`config.mk`:
```
export PLATFORM = ihp-sg13g2
export DESIGN_NAME = inv_sub_add_key
export DESIGN_NICKNAME = d
export VERILOG_FILES = /design/src/rtl/inv_sub_add_key.sv
export SDC_FILE = /design/constraint.sdc
export NUM_CORES = 2
export LEC_CHECK = 0
export BUFFER_PORTS_ARGS = -buffer_cell sg13g2_buf_2
export CORE_AREA = 35 35 617 620
export CTS_BUF_LIST = sg13g2_buf_4 sg13g2_buf_8
export DETAILED_ROUTE_END_ITERATION = 8
export DIE_AREA = 0 0 652 655
export GPL_TIMING_DRIVEN = 0
export PLACE_DENSITY = 0.51
export REMOVE_ABC_BUFFERS = 1
export SKIP_CTS_REPAIR_TIMING = 1
export SLEW_MARGIN = 40
export SYNTH_ARGS = -nofsm -noshare
export SYNTH_HDL_FRONTEND = slang
export SYNTH_SLANG_ARGS = --single-unit
```
`constraint.sdc`:
```
create_clock -name clk -period 10.65 [get_ports clk]
set_input_delay 2.13 -clock clk [delete_from_list [all_inputs] [get_ports clk]]
set_output_delay 2.13 -clock clk [all_outputs]
set_load 0.01 [all_outputs]
```
`src/rtl/inv_sub_add_key.sv`:
```
// rtl/inv_sub_add_key.sv - AES decryption feeder: InvShiftRows, InvSubBytes, AddRoundKey (fast mode: INV_SAK_FAST_EN)

// Combinational AES inverse S-box: inverse affine map followed by GF(2^8) inversion.
module inv_sbox (
    input  logic [7:0] i_byte,
    output logic [7:0] o_byte
);
    // Product in GF(2^8) modulo x^8 + x^4 + x^3 + x + 1.
    function automatic logic [7:0] gf_mul(input logic [7:0] a, input logic [7:0] b);
        logic [7:0] p;
        logic [7:0] x;
        p = 8'h00;
        x = a;
        for (int i = 0; i < 8; i++) begin
            if (b[i]) p = p ^ x;
            x = {x[6:0], 1'b0} ^ (x[7] ? 8'h1b : 8'h00);
        end
        return p;
    endfunction

    // Multiplicative inverse as a^254; maps 0 to 0 as AES requires.
    function automatic logic [7:0] gf_inv(input logic [7:0] a);
        logic [7:0] sq;
        logic [7:0] r;
        sq = a;
        r  = 8'h01;
        for (int k = 1; k < 8; k++) begin
            sq = gf_mul(sq, sq);
            r  = gf_mul(r, sq);
        end
        return r;
    endfunction

    logic [7:0] w_aff;

    // Undo the forward affine transform, then invert in the field.
    always_comb begin
        w_aff  = {i_byte[6:0], i_byte[7]} ^ {i_byte[4:0], i_byte[7:5]} ^
                 {i_byte[1:0], i_byte[7:2]} ^ 8'h05;
        o_byte = gf_inv(w_aff);
    end
endmodule

module inv_sub_add_key (
    input  logic         clk,
    input  logic         rst,
    input  logic         in_valid,
    output logic         in_ready,
    input  logic [127:0] in_state,
    input  logic [127:0] in_key,
    input  logic         in_last,
    output logic         out_valid,
    input  logic         out_ready,
    output logic [127:0] out_state,
    output logic         out_last
);
    typedef enum logic [1:0] {IDLE, RUN, DONE} state_t;

    state_t       r_state;
    state_t       w_next;
    logic [1:0]   r_col;
    logic [127:0] r_sh;
    logic [127:0] r_key;
    logic [127:0] r_out;
    logic         r_last;
    logic [127:0] w_shift;
    logic         w_capture;
    logic         w_in_ready;

    // InvShiftRows is pure wiring: dst(r,c) = src(r,(c-r) mod 4), byte k = 4c+r at bits [127-8k -: 8].
    always_comb begin
        w_shift = 128'h0;
        for (int c = 0; c < 4; c++) begin
            for (int r = 0; r < 4; r++) begin
                w_shift[127 - 8*(4*c + r) -: 8] = in_state[127 - 8*(4*((c - r) & 3) + r) -: 8];
            end
        end
    end

`ifdef INV_SAK_FAST_EN
    logic [127:0] w_sb;
    logic [127:0] w_full;

    for (genvar g = 0; g < 16; g++) begin : g_sbox
        inv_sbox u_sbox (
            .i_byte (r_sh[127 - 8*g -: 8]),
            .o_byte (w_sb[127 - 8*g -: 8])
        );
    end

    // Whole state substituted and keyed in one cycle.
    always_comb begin
        w_full = w_sb ^ r_key;
    end
`else
    logic [31:0] w_col_in;
    logic [31:0] w_key_col;
    logic [31:0] w_sb;
    logic [31:0] w_col_out;

    // Select the column currently being processed from the captured state and key.
    always_comb begin
        w_col_in  = r_sh[127:96];
        w_key_col = r_key[127:96];
        case (r_col)
            2'd0: begin w_col_in = r_sh[127:96]; w_key_col = r_key[127:96]; end
            2'd1: begin w_col_in = r_sh[95:64];  w_key_col = r_key[95:64];  end
            2'd2: begin w_col_in = r_sh[63:32];  w_key_col = r_key[63:32];  end
            default: begin w_col_in = r_sh[31:0]; w_key_col = r_key[31:0]; end
        endcase
        w_col_out = w_sb ^ w_key_col;
    end

    for (genvar g = 0; g < 4; g++) begin : g_sbox
        inv_sbox u_sbox (
            .i_byte (w_col_in[31 - 8*g -: 8]),
            .o_byte (w_sb[31 - 8*g -: 8])
        );
    end
`endif

    // Next-state and handshake decode.
    always_comb begin
        w_next     = r_state;
        w_capture  = 1'b0;
        w_in_ready = 1'b0;
        case (r_state)
            IDLE: begin
                w_in_ready = 1'b1;
                if (in_valid) begin
                    w_capture = 1'b1;
                    w_next    = RUN;
                end
            end
            RUN: begin
`ifdef INV_SAK_FAST_EN
                w_next = DONE;
`else
                if (r_col == 2'd3) w_next = DONE;
`endif
            end
            DONE: begin
`ifdef INV_SAK_FAST_EN
                w_in_ready = out_ready;
                if (out_ready) begin
                    if (in_valid) begin
                        w_capture = 1'b1;
                        w_next    = RUN;
                    end else begin
                        w_next = IDLE;
                    end
                end
`else
                if (out_ready) w_next = IDLE;
`endif
            end
            default: w_next = IDLE;
        endcase
    end

    // State register.
    always_ff @(posedge clk or posedge rst) begin
        if (rst) r_state <= IDLE;
        else     r_state <= w_next;
    end

    // Capture registers and output column writes.
    always_ff @(posedge clk or posedge rst) begin
        if (rst) begin
            r_col  <= 2'd0;
            r_sh   <= 128'h0;
            r_key  <= 128'h0;
            r_out  <= 128'h0;
            r_last <= 1'b0;
        end else if (w_capture) begin
            r_sh   <= w_shift;
            r_key  <= in_key;
            r_last <= in_last;
            r_col  <= 2'd0;
        end else if (r_state == RUN) begin
`ifdef INV_SAK_FAST_EN
            r_out <= w_full;
`else
            case (r_col)
                2'd0:    r_out[127:96] <= w_col_out;
                2'd1:    r_out[95:64]  <= w_col_out;
                2'd2:    r_out[63:32]  <= w_col_out;
                default: r_out[31:0]   <= w_col_out;
            endcase
            r_col <= r_col + 2'd1;
`endif
        end
    end

    assign in_ready  = w_in_ready;
    assign out_valid = (r_state == DONE);
    assign out_state = r_out;
    assign out_last  = r_last;
endmodule

```
==> reports/results.ini <==
[status]
outcome=complete, but fails checks
violations=setup timing

[detailed_routing]
drt.antenna.violating_nets=0
wl_per_cell_um=34.2
dr.pass1.iters=5
drc=0
wirelength_mm=351
vias_per_cell=6.38
vias=65466
first_iter_violations=4522

[sta]
finalWorstSetupSlack_ns=-0.408
rsz0062_at_grt=true
worstMarginPinSlew_ns=0.864
setup_viol_count_final=112
maxSlewViolCount=0
max_slew_margin_pct=65.5
fin_hold_ws_ns=0.284
finClkSkew_ns=0.0489
timing.final.crit_share_pct=104
max_freq_ghz=0.0904
fanout_violations=0
hold_viol=0
min_period_ns=11.06

[setup_path]
path_common_cell=xnor2_1
cp_slowest_stage_delay_ns=0.38
path_class=reg -> reg
cpMaxStageDelayCell=xor2_1
r2r_cells=69
endpoint=out_state[28]
critPathLaunch=r_col[1]
regToRegStartpoint=r_col[1]
reg2reg_to=out_state[28]
crit_buf_inv=23
worst_ep_arrival_time_ns=11.34
cp_top_family=XOR/XNOR gates
worstSetupEndpointType=flop
reg2reg_slack_ns=-0.41
cp_max_fo=8
worstPathRequired_ns=10.94
worst-path-stages=69
cp-start-kind=flop

[synth]
netlist_area_um2=118000
postSynthCellCount=9012
synth_xor_area_share_pct=33.6
synth-main-ff-cell=dfrbpq_1
synth_seq_cells=389
synth_area_per_cell_um2=13.1
seq_area_frac_synth_pct=16.1
ys_warn_count=1
synth-compound-area-share_pct=10.2
synth_comb_area_leader=XOR/XNOR gates
synth_area_leaders=xnor2_1 27%, dfrbpq_1 16%, mux2_1 7.7%
yosys.area_share.simple_pct=20.0
synth_top_area_share_pct=27.3
synth_top_area_cell=xnor2_1
synth.area.mux_share_pct=9.91
ys_types=42

[floorplanning]
tap_cells=0
dieArea_um2=427000
initial_core_util_pct=34.9
num_io_pins=392
fp.dieH_um=655
num_rows=154
die_w_um=652
coreArea_um2=339000

[clocking]
clk_path_buf_depth=3
htreeDepth=3
path_clk_slew_ns=0.03
clock_sinks=389
numCtsBuffers=61
clk_latency_ns=0.42
tritoncts=done
cts_root_buffer=buf_8

[job]
drv_cap=0

[worst_hold_path]
hold_path_class=reg -> reg

[global_route]
grt_pass1_wl_mm=491
grtUsageTotal_pct=9.94
antenna_found_initial=4
overflow=0
grt_pass1_vias=61576
grt_start_max_net_pins=9

[placed_design]
routabilityCongestion=0.531
place_hpwl_mm=284
portBuffers=391

[cells_and_area]
areaGrowthSynthToFinish_pct=9.14
final_layout_size_suffix_gt1_share_pct=10.3
fin_nets=10509

## tightest hold or removal path, cell delays in order, from the launching register on
cell and delay, ns:
dfrbpq_1 0.18, nand2_1 0.04, o21ai_1 0.04
## synth_stat cells, types with 10 or more instances
| library cell | n |
|---|---|
| xor2_1 | 515 |
| nand2b_1 | 103 |
| or4_1 | 10 |
| and3_1 | 42 |
| and2_1 | 86 |
| nand3b_1 | 42 |
| dfrbpq_1 | 389 |
| inv_1 | 154 |
| a22oi_1 | 154 |
| a21oi_2 | 12 |
| and4_1 | 13 |
| or2_1 | 44 |
| nand3_1 | 232 |
| a21o_1 | 98 |
| a221oi_1 | 90 |
| xnor2_1 | 2216 |
| a21oi_1 | 349 |
| buf_4 | 194 |
| nor4_1 | 37 |
| nor2b_1 | 84 |
| nand4_1 | 30 |
| nor3_1 | 236 |
| mux4_1 | 67 |
| nand2_1 | 686 |
| buf_1 | 455 |
| or3_1 | 40 |
| buf_2 | 363 |
| mux2_1 | 504 |
| nor2_1 | 1164 |
| buf_8 | 59 |
| o21ai_1 | 497 |
## metrics by stage
step	setup TNS, ns	worst slack, ns	cell area (um2)	utilization, %	std cells
6_report	-20.50	-0.408	129000	38.0	10263
5_1_grt	-101.52	-1.04	129000	38.0	10261
4_1_cts	-621.35	-6.06	120000	35.3	9428
3_5_place_dp	-615.24	-5.97	118000	34.8	9353
3_3_place_gp	-1917.20	-12.33	111000	32.6	8327
2_1_floorplan	-392.89	-4.08	107000	-	7936
## layout make-up
| class | count | area, um2 |
|---|---|---|
| Clock buffer | 68 | 1600 |
| Sequential cell | 389 | 19100 |
| Antenna cell | 3 | 16.3 |
| Clock inverter | 7 | 61.7 |
| Multi-Input combinational cell | 7383 | 87200 |
| Timing Repair Buffer | 2249 | 20000 |
| Fill cell | 22203 | 210000 |
| Inverter | 164 | 929 |
## how the worst min path moves through the flow
| stage | endpoint | cells past startpoint | slack [ns] | from |
|---|---|---|---|---|
| floorplan | out_state[102] | 2 | 0.29 | out_state[102] |
| global placement | out_state[95] | 2 | 0.27 | out_state[95] |
| detailed placement | out_state[122] | 2 | 0.28 | out_state[122] |
| CTS | out_state[122] | 2 | 0.29 | out_state[122] |
| global route | out_state[122] | 2 | 0.30 | out_state[122] |
| finish | out_state[122] | 2 | 0.28 | out_state[122] |
## placed cells by master (no fill, tap or decap), types with 90 or more instances in the layout
cell / instances
o21ai_1: 497
nand2b_1: 103
a21o_1: 97
a221oi_1: 90
xnor2_1: 2216
a21oi_1: 346
nand2_1: 680
nor3_1: 236
buf_8: 166
nor2_1: 1152
xor2_1: 515
a22oi_1: 154
inv_1: 152
buf_2: 701
nand3_1: 232
buf_1: 1358
mux2_1: 501
dfrbpq_1: 387
## kinds of logic (layout without fill, tap and decap cells)
family,Yosys count,in the layout
DFF,389,389
muxes,571,571
other,0,3
and+or+nand+nor,2880,2880
buffers and inverters,1240,2488
xor gates and xnor gates,2731,2731
AOI/OAI and AO/OA,1201,1201
## metal layers
layer / up-vias / wire length (um) / GRT usage, % / part of all wire (%)
Metal1: 31994 / - / - / -
Metal2: 30855 / 172000 / 23.4 / 49
Metal3: 2569 / 159000 / 16.5 / 45
Metal4: 48 / 20800 / 0.461 / 5.9
Metal5: - / 314 / 0 / 0.089
## flip-flops by register name, summed over array words and instances, names as in the netlist
signal / cells
out_last: 1
out_state: 128
r_col: 2
r_key: 128
r_sh: 128
r_state: 2
Power is not shown: default switching activity piles up to over one toggle a cycle in this logic, so the estimate is an artifact.
